$ cat src/rtl/spi_pkg.sv
// Shared types and constants for the SPI master.
// Imported by the interface, the sck generator and the top.
package spi_pkg;

  typedef enum logic [2:0] {
    IDLE,
    SETUP,
    XFER,
    HOLD,
    GAP
  } spi_mst_state_t;

  localparam int SPI_BITS        = 8;
  localparam int SPI_EDGES       = 16;
  localparam int SPI_MIN_CLK_DIV = 2;

endpackage

$ cat src/rtl/spi_master_if.sv
// Bus-side handshake of the SPI master.
// master: requester side, slave: the spi_master block.
interface spi_master_if;
  import spi_pkg::*;

  logic                start;
  logic [SPI_BITS-1:0] data_tx;
  logic                cpol;
  logic                cpha;
  logic                msb_first;
  logic [SPI_BITS-1:0] data_rx;
  logic                busy;
  logic                done;

  modport master (
    output start,
    output data_tx,
    output cpol,
    output cpha,
    output msb_first,
    input  data_rx,
    input  busy,
    input  done
  );

  modport slave (
    input  start,
    input  data_tx,
    input  cpol,
    input  cpha,
    input  msb_first,
    output data_rx,
    output busy,
    output done
  );

endinterface

$ cat src/rtl/spi_sck_gen.sv
// Half-period divider and sck edge counter.
// edge_num is the number of the edge the current tick makes.
module spi_sck_gen
  import spi_pkg::*;
#(
  parameter int CLK_DIV = 4
) (
  input  logic       clk,
  input  logic       rst,
  input  logic       run,
  input  logic       edge_en,
  output logic       tick,
  output logic [4:0] edge_num,
  output logic       leading,
  output logic       last_edge
);

  localparam int DW = (CLK_DIV > 2) ? $clog2(CLK_DIV) : 1;
  localparam logic [DW-1:0] DIV_MAX = DW'(CLK_DIV - 1);

  logic [DW-1:0] div_cnt;
  logic [4:0]    edge_cnt;

  assign tick      = run && (div_cnt == DIV_MAX);
  assign edge_num  = edge_cnt + 5'd1;
  assign leading   = edge_num[0];
  assign last_edge = (edge_num == 5'(SPI_EDGES));

  // Divider free-runs while active; both counters clear when idle.
  always_ff @(posedge clk or posedge rst) begin
    if (rst) begin
      div_cnt  <= '0;
      edge_cnt <= '0;
    end else if (!run) begin
      div_cnt  <= '0;
      edge_cnt <= '0;
    end else begin
      div_cnt <= tick ? '0 : div_cnt + 1'b1;
      if (tick && edge_en)
        edge_cnt <= edge_num;
    end
  end

endmodule

$ cat src/rtl/spi_master.sv
// Single-byte full-duplex SPI master, all CPOL/CPHA modes.
// Edge 1 falls on the SETUP tick so cs is low for 17 half-periods.
module spi_master
  import spi_pkg::*;
#(
  parameter int CLK_DIV = 4
) (
  input  logic         clk,
  input  logic         rst,
  spi_master_if.slave  bus,
  output logic         sck,
  output logic         mosi,
  input  logic         miso,
  output logic         cs
);

  spi_mst_state_t state;

  logic [SPI_BITS-1:0] tx_sr;
  logic [SPI_BITS-1:0] rx_sr;
  logic [SPI_BITS-1:0] data_rx_q;
  logic                busy_q;
  logic                done_q;
  logic                cpol_q;
  logic                cpha_q;
  logic                msb_q;
  logic                miso_q1;
  logic                miso_s;

  logic       run;
  logic       edge_en;
  logic       tick;
  logic [4:0] edge_num;
  logic       leading;
  logic       last_edge;
  logic       shift_en;
  logic       sample_en;

  assign run     = (state != IDLE);
  assign edge_en = (state == SETUP) || (state == XFER);

  spi_sck_gen #(
    .CLK_DIV (CLK_DIV)
  ) u_sck_gen (
    .clk       (clk),
    .rst       (rst),
    .run       (run),
    .edge_en   (edge_en),
    .tick      (tick),
    .edge_num  (edge_num),
    .leading   (leading),
    .last_edge (last_edge)
  );

  assign mosi        = msb_q ? tx_sr[SPI_BITS-1] : tx_sr[0];
  assign bus.data_rx = data_rx_q;
  assign bus.busy    = busy_q;
  assign bus.done    = done_q;

  // Two-flop synchronizer for the asynchronous miso pin.
  always_ff @(posedge clk or posedge rst) begin
    if (rst) begin
      miso_q1 <= 1'b0;
      miso_s  <= 1'b0;
    end else begin
      miso_q1 <= miso;
      miso_s  <= miso_q1;
    end
  end

  // Pick shift/sample per edge; first bit needs no shift in either phase.
  always_comb begin
    shift_en  = 1'b0;
    sample_en = 1'b0;
    if (tick && edge_en) begin
      if (cpha_q) begin
        sample_en = !leading;
        shift_en  = leading && (edge_num != 5'd1);
      end else begin
        sample_en = leading;
        shift_en  = !leading && !last_edge;
      end
    end
  end

  // Transfer FSM with registered cs/sck/busy/done and shift registers.
  always_ff @(posedge clk or posedge rst) begin
    if (rst) begin
      state     <= IDLE;
      cs        <= 1'b1;
      sck       <= 1'b0;
      busy_q    <= 1'b0;
      done_q    <= 1'b0;
      data_rx_q <= '0;
      tx_sr     <= '0;
      rx_sr     <= '0;
      cpol_q    <= 1'b0;
      cpha_q    <= 1'b0;
      msb_q     <= 1'b0;
    end else begin
      done_q <= 1'b0;
      unique case (state)
        IDLE: begin
          cs     <= 1'b1;
          busy_q <= 1'b0;
          sck    <= bus.cpol;
          if (bus.start) begin
            tx_sr  <= bus.data_tx;
            cpol_q <= bus.cpol;
            cpha_q <= bus.cpha;
            msb_q  <= bus.msb_first;
            cs     <= 1'b0;
            busy_q <= 1'b1;
            state  <= SETUP;
          end
        end
        SETUP, XFER: begin
          if (tick) begin
            sck <= ~sck;
            if (shift_en)
              tx_sr <= msb_q ? {tx_sr[SPI_BITS-2:0], 1'b0}
                             : {1'b0, tx_sr[SPI_BITS-1:1]};
            if (sample_en)
              rx_sr <= msb_q ? {rx_sr[SPI_BITS-2:0], miso_s}
                             : {miso_s, rx_sr[SPI_BITS-1:1]};
            state <= last_edge ? HOLD : XFER;
          end
        end
        HOLD: begin
          if (tick) begin
            cs        <= 1'b1;
            data_rx_q <= rx_sr;
            done_q    <= 1'b1;
            state     <= GAP;
          end
        end
        GAP: begin
          if (tick) begin
            busy_q <= 1'b0;
            state  <= IDLE;
          end
        end
        default: state <= IDLE;
      endcase
    end
  end

endmodule

$ cat src/flat_wrapper.sv
// flat-port wrapper written by rule: the top's interface ports become plain ports
module spi_master_flat import spi_pkg::*;
#(
  parameter int CLK_DIV = 4
)
  (clk, rst, sck, mosi, miso, cs, bus_start, bus_data_tx, bus_cpol, bus_cpha, bus_msb_first, bus_data_rx, bus_busy, bus_done);
  spi_master_if bus_i ();
  input  logic clk;
  input  logic rst;
  output logic sck;
  output logic mosi;
  input  logic miso;
  output logic cs;
  input wire logic [$bits(bus_i.start)-1:0] bus_start;
  input wire logic [$bits(bus_i.data_tx)-1:0] bus_data_tx;
  input wire logic [$bits(bus_i.cpol)-1:0] bus_cpol;
  input wire logic [$bits(bus_i.cpha)-1:0] bus_cpha;
  input wire logic [$bits(bus_i.msb_first)-1:0] bus_msb_first;
  output wire logic [$bits(bus_i.data_rx)-1:0] bus_data_rx;
  output wire logic [$bits(bus_i.busy)-1:0] bus_busy;
  output wire logic [$bits(bus_i.done)-1:0] bus_done;
  assign bus_i.start = bus_start;
  assign bus_i.data_tx = bus_data_tx;
  assign bus_i.cpol = bus_cpol;
  assign bus_i.cpha = bus_cpha;
  assign bus_i.msb_first = bus_msb_first;
  assign bus_data_rx = bus_i.data_rx;
  assign bus_busy = bus_i.busy;
  assign bus_done = bus_i.done;
  spi_master #(.CLK_DIV(CLK_DIV)) u_core (.clk(clk), .rst(rst), .bus(bus_i), .sck(sck), .mosi(mosi), .miso(miso), .cs(cs));
endmodule
$ cat config.mk
export PLATFORM = asap7
export DESIGN_NAME = spi_master_flat
export DESIGN_NICKNAME = d
export VERILOG_FILES = /design/src/rtl/spi_pkg.sv /design/src/rtl/spi_master_if.sv /design/src/rtl/spi_sck_gen.sv /design/src/rtl/spi_master.sv /design/src/flat_wrapper.sv
export SDC_FILE = /design/constraint.sdc
export NUM_CORES = 1
export LEC_CHECK = 0
export ABC_AREA = 1
export BUFFER_PORTS_ARGS = -buffer_cell BUFx2_ASAP7_75t_R
export CELL_PAD_IN_SITES_DETAIL_PLACEMENT = 1
export CELL_PAD_IN_SITES_GLOBAL_PLACEMENT = 1
export CORE_MARGIN = 1
export CORE_UTILIZATION = 42
export CORNER = TC
export DETAILED_ROUTE_END_ITERATION = 7
export PLACE_DENSITY_LB_ADDON = 0.1
export SYNTH_ARGS = -nofsm -noshare
export SYNTH_HDL_FRONTEND = slang
export SYNTH_SLANG_ARGS = --single-unit
$ cat constraint.sdc
# times in ps, capacitances in fF
create_clock -name clk -period 280 [get_ports clk]
set_clock_uncertainty 20 [all_clocks]
set_input_delay 56 -clock clk [delete_from_list [all_inputs] [get_ports clk]]
set_output_delay 56 -clock clk [all_outputs]
set_load 3 [all_outputs]
* After elaboration in Yosys (flattened, before gate mapping) *
Cells that the tools add are included.
W data, S select, Z words.

operators by class
  add/subtract/negate cells = 2
  multipliers = 0
  div/mod/pow operators = 0
  magnitude comparators = 0
  equal/unequal tests = 13
  shift operators = 0
  mux-type cells = 31
  bitwise logic cells = 1
  reductions and logical operators = 21

operator list
  kind                   number
  $mux W8                5
  $pmux W8 S2            1
  $mux W1                13
  $mux W3                4
  $pmux W3 S4            1
  $mux W5                2
  $ne A2 B1 Y1 const B   5
  $reduce_and A2 Y1      5
  $reduce_and A4 Y1      2
  $eq A3 B2 Y1 const B   2
  $pmux W1 S2            3
  $reduce_bool A2 Y1     3
  $add A5 B1 Y5 const B  1
  $eq A5 B5 Y1 const B   1
  $ne A5 B1 Y1 const B   1
  $logic_and A1 B1 Y1    4
  $mux W2                2
  $eq A3 B1 Y1 const B   1
  $eq A3 B3 Y1 const B   1
  $logic_not A3 Y1       1
  $reduce_and A3 Y1      1
  $reduce_bool A3 Y1     1
  $add A2 B1 Y2 const B  1
  $eq A2 B2 Y1 const B   1
  other kinds (5)        6

storage, ports and cells
  register bits after elaboration = 42
  latch bits = 0
  memory bits (writable) = 0
  ROM bits = 0
  output and inout bits = 13
  logic and storage cells = 82
  memories kept = 0

* Logic depth before layout (Yosys ltp) *
Gate-level depths: netlist of the first run.

  depth in word-level cells = 9
  mapped depth = 9
  mapped depth without buffers = 7

* Cells and area by module *
From an unflattened synthesis of the first run, not the netlist that was laid out.

second synthesis, totals
  cell total of the unflattened synthesis = 292
  area total of the unflattened synthesis = 36.683 µm²

by module, submodules not included
  module       times used  cells an instance  area an instance (µm²)
  spi_master   1           243                30.283
  spi_sck_gen  1           49                 6.401

* Least setup slack after synthesis of the first run *
No wires, ideal clock.

  kind = flip-flop to flip-flop
  from = reg u_core.state[0]
  to = reg u_core.tx_sr[1]
  setup time = 23.8 ps
  arrival time = 237.9 ps
  data required time = 236.2 ps
  slack = -1.7 ps
  stages on the path, launching flop included = 8
  path buffers = 0
  clock period less this slack = 281.7 ps
  path through = DFFASRHQNx1 > OAI21x1 > NOR2x2 > NAND2x2 > NOR2x1 > AOI21x1 > NAND2x1 > NAND2x1

on the way
  longest elaborated chain between the ends = 6
  elaborated cells between the ends (all ways) = 15
  those cells by class = 5 x eq/ne; 2 x mux; 8 x reduce/logical

ends and longest elaborated chain
  what                                                       RTL line                             text
  start: declaration                                         spi_master.sv:17                     spi_mst_state_t state;
  start signal: assignment                                   spi_master.sv:126                    state <= last_edge ? HOLD : XFER;
  $eq A3 B1 Y1 (tied with other cells)                       spi_master.sv:40, spi_master.sv:102
  $logic_or A1 B1 Y1 or $logic_and A1 B1 Y1 (tied branches)  spi_master.sv:40, spi_sck_gen.sv:24
  $logic_and A1 B1 Y1                                        spi_master.sv:75                     if (tick && edge_en) begin
  $mux W1                                                    spi_master.sv:75
  $ne A2 B1 Y1 (no line)                                     n/a
  $reduce_and A4 Y1 (no line)                                n/a
  end signal: assignment                                     spi_master.sv:108                    tx_sr <= bus.data_tx;
  end signal: assignment                                     spi_master.sv:121                    tx_sr <= msb_q ? {tx_sr[SPI_BITS-2:0], 1'b0}
  end: declaration                                           spi_master.sv:19                     logic [SPI_BITS-1:0] tx_sr;

Several ways; a longest one is shown, not always the timed one.
A chain may end at the register's enable or synchronous reset.

* Worst setup path after layout of the first run *
  from = reg u_core.state[0]
  to = reg u_core.rx_sr[0]

on the way
  longest elaborated chain between the ends = 5
  elaborated cells between the ends (all ways) = 9
  those cells by class = 2 x eq/ne; 1 x mux; 6 x reduce/logical

ends and longest elaborated chain
  what                                                       RTL line                             text
  $eq A3 B1 Y1 (tied with other cells)                       spi_master.sv:40, spi_master.sv:102
  $logic_or A1 B1 Y1 or $logic_and A1 B1 Y1 (tied branches)  spi_master.sv:40, spi_sck_gen.sv:24
  $logic_and A1 B1 Y1                                        spi_master.sv:75
  $mux W1                                                    spi_master.sv:75
  $reduce_and A3 Y1 (no line) (*)                            n/a
  end signal: assignment                                     spi_master.sv:124                    rx_sr <= msb_q ? {rx_sr[SPI_BITS-2:0], miso_s}
  end: declaration                                           spi_master.sv:20                     logic [SPI_BITS-1:0] rx_sr;

Every way passes the cells marked *; elsewhere a longest branch is shown, timed or not.

==> summary by stage, run 1 <==
Floorplan
The die extent in x is 11.2 µm. The placeable core area is 81.3 µm². The vertical extent of the die is around 11 µm. The starting density of the core is around 43%. The placement row count is 33. In this run the count of I/O pins placed on the die edge is 28.

The die covers roughly 120 µm².

Synth
For this run, the number of Yosys warnings is 1. The sequential share of the synthesized area is between 40 and 50%. The cell count after synthesis is 269.

The complex-gate fraction of the synthesized area is ~19%. Yosys attributes the largest share of cell area to DFFASRHQNx1_ASAP7_75t_R, NAND2x1_ASAP7_75t_R, AO21x1_ASAP7_75t_R. After synthesis the cells add up to 35.2 µm². A synthesized cell averages approximately 0.13 µm². Summing the areas of all xor and xnor instances in the mapped netlist gives less than 1% of the synthesized area.

The fraction of synthesized cell area taken by the top area cell type is a little under half. The number of storage elements in the synthesis netlist is 42. The synthesized netlist contains 22 unique library cells. Of all cell types, the one taking the most synthesized area is DFFASRHQNx1_ASAP7_75t_R. After synthesis, the largest family of logic cells by area is simple AND/OR/NAND/NOR gates. The post-synthesis simple-gate area fraction is a little over a quarter. Summing the areas of all fa, ha and maj instances in the mapped netlist gives 0% of the synthesized area.

Placed design
After legalization and detailed placement, the total HPWL measured between 500 and 600 µm. The number of placed instances with taps included is just over 400. The post-detailed-placement cell area is roughly 42 µm². The global placer's final weighted congestion is between 0.5 and 0.6.

The count of buffers added on input and output ports is 27. The post-placement worst setup slack is 2.46 ps.

Layout
The leading cell type in the layout, fill and taps excluded is INVx1_ASAP7_75t_R. The multi-input combinational cells in the finished layout cover a total of 16.2 µm². The final instance count without filler cells is about 430.

Summing all non-filler instances in the final layout gives an area of between 40 and 50 µm². The growth of design area from synthesis to finish is 23.6%. The diode insertion count for antenna repair is 0. Leaving out fill and tap cells, the most frequent cells in the layout are INVx1_ASAP7_75t_R, DFFASRHQNx1_ASAP7_75t_R, TIEHIx1_ASAP7_75t_R. The total area of sequential cells is 15.9 µm². The share of the core filled with cells in the final layout is between 50% and 60%.

The post-route netlist has around 26% of its cells at a drive strength greater than 1. The filler cells instantiated in the layout total about 620. The net count of the finished layout is 380.

Setup path
For this run, the slowest stage of the critical path takes 80 ps. The critical path startpoint category is a flop. In this run the register-to-register setup slack is between 6 and 7 ps. The nature of the critical path endpoint is a flop. The critical path buffer and inverter count is 1. Walking the worst path, the cells encountered are AND2x4, NOR2x2, NAND2x2, AO21x2, BUFx4f, OAI21x1. On the critical path, the stage with the largest delay is an instance of DFFASRHQNx1_ASAP7_75t_R.

In this run the critical register-to-register path is captured at u_core.rx_sr[0]$_DFFE_PP0P_. The signal arrival time at the worst endpoint is about 290 ps. The worst setup path is of the reg2reg kind. The maximum fanout along the worst path is 8.

Grouping stages by cell kind, the critical path spends the most delay in flip-flops. The worst register-to-register path has a depth of 6. In this run the critical register-to-register path is launched from u_core.state[0]$_DFFE_PP0P_. Data on the critical path is required at its endpoint by 296 ps.

GRT
For this run the aggregate overflow at the end of global routing stands at 0. The first global-routing pass estimated ~1100 µm of wire. Global routing used 7.18% of the available tracks. The largest net degree at the start of global routing is 17. The via count of the first global-routing pass is roughly 2500.

Timing
For the pin with the worst max-slew slack, the measured transition is 116 ps. The count of endpoints failing hold in the final timing report is 0. After routing, the total negative slack on setup checks comes to 0 ps.

The worst hold margin is roughly 7.6 ps. The post-route fraction of the period consumed by the critical path is a little under 100%. The time the final worst path needs with I/O delays and setup is between 200 and 300 ps. The tightest slew margin relative to the limit is approximately 64%. The highest clock rate is roughly 3.7 GHz. The final-report max-slew violation count is 0.

Setup repair after global routing could not meet its margin everywhere. Setup violations remaining at the end of the flow were counted as 0. Setup slack closes at 6.18 ps.

Pwr
For this design the total switching power over the nets is between 0.3 and 0.4 mW. The static leakage power is ~31 nW. The fraction of power consumed by sequential logic is a little over 30%. The clock network is responsible for about 10% of the overall power. Combinational logic burns 59.8% of the power. IR analysis of the VDD net gives a maximum drop of around 5200 µV.

The internal power of the cells totals roughly 0.47 mW. The net switching fraction of the power is 44.9%. Power spread over the standard cell area amounts to 19500 nW/µm². The final total power is about 0.85 mW.

Routing
Dividing the detail-routed via count by the number of cells gives roughly 5.7. The routed design has 676 µm of wire. The final route contains 2466 vias.

The per-cell routed wire length is around 1.6 µm. The number of design-rule violations left by the first detailed-router iteration is between 60 and 70. The detail route stage leaves a number of antenna-violating nets equal to 0.

Before antenna repair, the detailed router went through 4 iterations. In the routed design, unresolved DRC markers number 0.

Clocking
The H-tree depth reported by CTS is 2. The largest buffer count on any clock path is 2. Clock-pin slew was measured on the worst setup and hold paths at ~38 ps. The CTS tree is built. At the later pin of the worst-skew pair, clock insertion delay measures 55 ps. The number of CTS-inserted buffers is 5. The CTS sink count is 42. Clock tree synthesis selected as its root buffer the cell BUFx2_ASAP7_75t_R.

Run status
The flow ran to the end, and the final reports show no timing, DRC or antenna violations.

Hold path
For hold timing, the worst endpoint is u_core.state[0]$_DFFE_PP0P_. The hold-critical path depth is 3. The path category of the worst min-delay check is in2reg.

In this run the most critical hold path is launched from bus_start.

Run
Across the run, the number of max-cap violations was 0.
[kinds of logic after synthesis]
| family | count (synthesis) |
|---|---|
| other cells | 1 |
| compound gates | 65 |
| xor+xnor | 1 |
| simple gates | 103 |
| flops | 42 |
| buf+inv | 57 |
[timing repair]
action / in CTS / in global routing
cloned: 0 / 1
setup buffers: 2 / 5
pin swaps: 0 / 6
endpoints found under the hold margin: 8 / 0
endpoints found under the setup margin: 6 / 18
resized for setup: 1 / 5
hold buffers: 4 / 0
[routing by layer]
metal	part of all wire, %	GRT usage, %	up-vias	routed length (µm)
M5	2.8	2.00	0	19
M3	49	14.2	79	333
M2	42	16.6	1379	282
M1	-	-	985	-
M4	5.9	2.22	23	40
M6	0	0	0	0
M7	0	0	-	0
[worst register-to-register path: stages, from the launching register on]
cell and delay [ps]:
DFFASRHQNx1_ASAP7_75t_R 80, AND2x4_ASAP7_75t_R 33, NOR2x2_ASAP7_75t_R 18, NAND2x2_ASAP7_75t_R 19
AO21x2_ASAP7_75t_R 38, BUFx4f_ASAP7_75t_R 31, OAI21x1_ASAP7_75t_R 18
[registers in the layout (all words and copies together), names as in the netlist]
signal	count
u_core.bus.done	1
u_core.tx_sr	8
u_core.sck	1
u_core.rx_sr	8
u_core.bus.data_rx	8
u_core.msb_q	1
u_core.state	3
u_core.bus.busy	1
u_core.cs	1
u_core.cpha_q	1
u_core.miso_s	1
u_core.u_sck_gen.edge_cnt	5
u_core.miso_q1	1
u_core.u_sck_gen.div_cnt	2
[worst max-delay path by stage]
| stage | from | end | slack [ps] | depth (start not counted) |
|---|---|---|---|---|
| floorplan | u_core.state[0]$_DFFE_PP0P_ | u_core.tx_sr[1]$_DFFE_PP0P_ | -0.8 | 7 |
| global placement | u_core.state[2]$_DFFE_PP0P_ | u_core.tx_sr[1]$_DFFE_PP0P_ | 5 | 6 |
| detailed placement | u_core.state[0]$_DFFE_PP0P_ | u_core.rx_sr[3]$_DFFE_PP0P_ | 2 | 7 |
| CTS | u_core.state[0]$_DFFE_PP0P_ | u_core.rx_sr[3]$_DFFE_PP0P_ | -1 | 7 |
| global route | u_core.state[1]$_DFFE_PP0P_ | u_core.tx_sr[5]$_DFFE_PP0P_ | -7 | 8 |
| finish | u_core.state[0]$_DFFE_PP0P_ | u_core.rx_sr[0]$_DFFE_PP0P_ | 6 | 6 |
[area by class of cell]
cell class	instances	share of cell area [%]
Clock inverter	2	0.369
Multi-Input combinational cell	169	37.2
Tie cell	42	4.22
Tap cell	66	4.42
Clock buffer	6	1.01
Inverter	47	4.73
Sequential cell	42	36.6
Timing Repair Buffer	58	11.5
[power groups by stage]
stage / combinational [mW] / sequential (mW) / clock [mW]
finish: 0.507 / 0.256 / 0.0848
global route: 0.533 / 0.260 / 0.0929
CTS: 0.495 / 0.256 / 0.0868
detailed placement: 0.480 / 0.266 / 0
global placement: 0.476 / 0.264 / 0
floorplan: 0.414 / 0.252 / 0
[synthesized netlist by cell type]
| cell type | instances |
|---|---|
| NOR2x1_ASAP7_75t_R | 18 |
| OR3x1_ASAP7_75t_R | 3 |
| XOR2x2_ASAP7_75t_R | 1 |
| NAND2x1_ASAP7_75t_R | 40 |
| NOR2x2_ASAP7_75t_R | 1 |
| AND2x2_ASAP7_75t_R | 18 |
| OAI21x1_ASAP7_75t_R | 17 |
| AND3x1_ASAP7_75t_R | 15 |
| OA21x2_ASAP7_75t_R | 3 |
| AOI21x1_ASAP7_75t_R | 11 |
| AND2x4_ASAP7_75t_R | 1 |
| NAND2x2_ASAP7_75t_R | 3 |
| INVx1_ASAP7_75t_R | 47 |
| BUFx2_ASAP7_75t_R | 7 |
| TIEHIx1_ASAP7_75t_R | 1 |
| OR2x2_ASAP7_75t_R | 1 |
| AO21x1_ASAP7_75t_R | 34 |
| DFFASRHQNx1_ASAP7_75t_R | 42 |
| NAND3x1_ASAP7_75t_R | 2 |
| BUFx12f_ASAP7_75t_R | 1 |
| BUFx4f_ASAP7_75t_R | 2 |
| OR4x1_ASAP7_75t_R | 1 |
No activity file was read; power rests on OpenSTA's default activity.
==> inputs of run 2 (changes only) <==
--- a/config.mk
+++ b/config.mk
@@ -7,13 +7,11 @@
 export LEC_CHECK = 0
 export ABC_AREA = 1
 export BUFFER_PORTS_ARGS = -buffer_cell BUFx2_ASAP7_75t_R
-export CELL_PAD_IN_SITES_DETAIL_PLACEMENT = 1
-export CELL_PAD_IN_SITES_GLOBAL_PLACEMENT = 1
 export CORE_MARGIN = 1
-export CORE_UTILIZATION = 42
+export CORE_UTILIZATION = 45
 export CORNER = TC
 export DETAILED_ROUTE_END_ITERATION = 7
-export PLACE_DENSITY_LB_ADDON = 0.1
+export PLACE_DENSITY = 0.68
 export SYNTH_ARGS = -nofsm -noshare
 export SYNTH_HDL_FRONTEND = slang
 export SYNTH_SLANG_ARGS = --single-unit
==> run 2 against run 1 <==
Net effect:
- register-to-register slack barely moved
- flip-flop and latch count did not move
- combinational power rose by 2%
- clock power fell by 0.9%
- utilization rose by 3.9 points
- sequential power barely moved
- final cell count fell by 0.23%
- fmax fell by 1.9%
- largest cell class unchanged
==> summary by stage, run 2 (synthesized netlist as in run 1, its figures left out) <==
GRT
The wire length of the first global-routing pass is 1020 µm (-10%). The largest net degree at the start of global routing came to 24 (+7). The overall fraction of global-route tracks in use was 6.56% (-0.63 points).

The overall overflow remaining after global route is 0 (unchanged). The via count of the first global-routing pass is 2297 (-7.1%).

Routing
The per-cell routed wire length is 1.45 µm (-7.6%). The via total after detailed routing is 2490 (+0.97%). The M3 wire length came to 318 µm (-4.5%). The length of routed M4 wiring is 46 µm (+15%). The post-detailed-route DRC marker count is 0 (unchanged).

The M2 wire length is 239 µm (-15%). The first-pass iteration count of the detailed router is 2 (-2). The vias per cell is 5.78 (+1.2%).

The number of design-rule violations left by the first detailed-router iteration is 75 (+23%). The total wire length after detailed routing is 623 µm (-7.8%). The number of antenna-violating nets in the routed design is 0 (unchanged).

Clocking
The later-pin clock latency in the skew report is 54 ps (about the same). The clock transition at the registers of the reported paths is 39 ps (about the same). The CTS tree is built. The tree is rooted in a BUFx2_ASAP7_75t_R. The H-tree depth reported by CTS was 2 (unchanged). The largest buffer count on any clock path was 2 (unchanged).

The CTS sink count is 42 (unchanged). The number of CTS-inserted buffers is 5 (unchanged).

Timing
The slew at the pin with the worst max-slew slack is 75.0 ps (-40.7 ps). The final-report max-slew violation count is 0 (unchanged). The post-route fraction of the period consumed by the critical path was 99.6% (+1.8 points).

The time the final worst path needs with I/O delays and setup was 279 ps (+5.17 ps). The count of final setup violators is 0 (unchanged). The count of endpoints failing hold in the final timing report is 0 (unchanged).

The highest clock rate is 3.58 GHz (-1.9%). The tightest slew margin relative to the limit came to 76.6% (+13 points). Setup repair after global routing could not meet its margin everywhere. The worst hold margin was 6.86 ps (-0.725 ps).

Layout
The share of the core filled with cells in the final layout is 57.4% (+3.9 points). Leaving out fill and tap cells, the most frequent cells in the layout are INVx1_ASAP7_75t_R, DFFASRHQNx1_ASAP7_75t_R, TIEHIx1_ASAP7_75t_R. The filler cell count is 432 (-30%). Leaving out fill and tap cells, the most frequent cell in the layout is INVx1_ASAP7_75t_R. The total area of sequential cells is 15.9 µm² (unchanged). The growth of design area from synthesis to finish is 23.9%. The net count of the finished layout is 381 (+0.26%). The diode insertion count for antenna repair is 0 (unchanged). The fraction of final layout cells sized beyond drive strength 1 is 26.4% (+0.47 points). The area of the multi-input gates is 16.2 µm² (+0.36%).

Floorplan
The placeable core area came to 76.0 µm² (-6.5%). The vertical extent of the die is 10.8 µm (-2.8%). The placement row count is 32 (-3.0%). The total die area is 118 µm² (-5.5%). The I/O pin count came to 28 (unchanged). The starting density of the core is 46.3% (+3.0 points). The die extent in x is 10.8 µm (-2.8%).

Placed design
The total half-perimeter wirelength after legalization and detailed placement came to 443 µm (-16%). The port buffer count is 27 (unchanged). The global placer's final weighted congestion is 0.541 (+2.9%).

Pwr
The peak ir drop on the vdd network was 5210 µV (-0.55%). The static leakage power is 31.0 nW (+0.68%). The power density normalized to cell area is 19600 nW/µm² (+0.51%).

Run
The number of max-cap violations came to 0 (unchanged).

Setup path
The type of the worst setup path is reg2out. The nature of the critical path endpoint is a primary output. The critical path startpoint category is a flop. The maximum fanout along the worst path is 3 (-5).

The signal arrival time at the worst endpoint is 203 ps (-87 ps). The required arrival time at the worst endpoint is 204 ps (-92 ps).

Hold path
The path category of the worst min-delay check is in2reg.

Run status
The flow ran to the end, and the final reports show no timing, DRC or antenna violations.
-- run 2: cell types whose count changed in the layout (fill, tap and decap cells not counted) --
cell / change
BUFx12f_ASAP7_75t_R: -1
BUFx2_ASAP7_75t_R: +2
BUFx3_ASAP7_75t_R: -3
BUFx6f_ASAP7_75t_R: +4
INVx4_ASAP7_75t_R: -1
NOR2x1_ASAP7_75t_R: -1
NOR2x2_ASAP7_75t_R: +1
-- run 2: power breakdown --
part / internal, mW / leakage [nW] / total, mW / switching [mW]
sequential: 0.215 / 6.57 / 0.254 / 0.0393
clock: 0.0267 / 0.554 / 0.0840 / 0.0573
combinational: 0.233 / 23.9 / 0.516 / 0.283
-- run 2: stage by stage --
step           power [mW]  setup slack (ps)  setup TNS, ps  instance area, µm²  std cells
3_5_place_dp        0.742             -7.27          -69.9                41.4        407
2_1_floorplan       0.665            -0.832          -4.99                37.0        310
5_1_grt             0.890             -7.47          -11.2                43.6        431
3_3_place_gp        0.739             -3.95          -29.9                41.4        407
4_1_cts             0.840            0.0216              0                42.9        426
6_report            0.854              1.00              0                43.6        431
-- run 2: worst max-delay path, cell delays in order, from the launching register on --
cell                     delay (ps)
DFFASRHQNx1_ASAP7_75t_R          71
BUFx6f_ASAP7_75t_R               24
NOR2x2_ASAP7_75t_R                9
AO21x1_ASAP7_75t_R               23
BUFx3_ASAP7_75t_R                21
-- run 2: final timing paths --
| path | start | end | slack (ps) | cells after the start |
|---|---|---|---|---|
| setup / recovery | u_core.msb_q$_DFFE_PP0P_ | mosi | 1 | 4 |
| hold / removal | bus_start | u_core.state[0]$_DFFE_PP0P_ | 7 | 3 |
| setup reg to reg | u_core.state[1]$_DFFE_PP0P_ | u_core.u_sck_gen.edge_cnt[3]$_DFFE_PP0P_ | 5 | 7 |
| hold reg to reg | u_core.miso_q1$_DFF_PP0_ | u_core.miso_s$_DFF_PP0_ | 26 | 1 |
| max in group asynchronous | rst | u_core.cs$_DFFE_PP1P_ | 143 | 5 |
| min in group asynchronous | rst | u_core.tx_sr[3]$_DFFE_PP0P_ | 17 | 4 |
-- run 2: repair_timing --
action / in CTS / in global routing
pin swaps: 0 / 3
setup buffers: 6 / 4
cloned: 0 / 1
hold buffers: 5 / 0
endpoints found under the hold margin: 6 / 0
endpoints found under the setup margin: 17 / 17
gates resized for setup: 1 / 7
-- run 2: routing by layer --
layer | GRT usage, % | share of wire [%] | vias to the layer above
M1 | - | - | 987
M2 | 15.1 | 38 | 1359
M3 | 13.1 | 51 | 123
M4 | 1.81 | 7.4 | 21
M5 | 2.01 | 2.9 | 0
M6 | 0 | 0 | 0
M7 | 0 | 0 | -
-- run 2: final cells by class --
cell class | count | area share [%]
Clock buffer | 7 | 1.17
Clock inverter | 1 | 0.167
Inverter | 47 | 4.71
Multi-Input combinational cell | 169 | 37.2
Sequential cell | 42 | 36.5
Tap cell | 64 | 4.28
Tie cell | 42 | 4.21
Timing Repair Buffer | 59 | 11.7
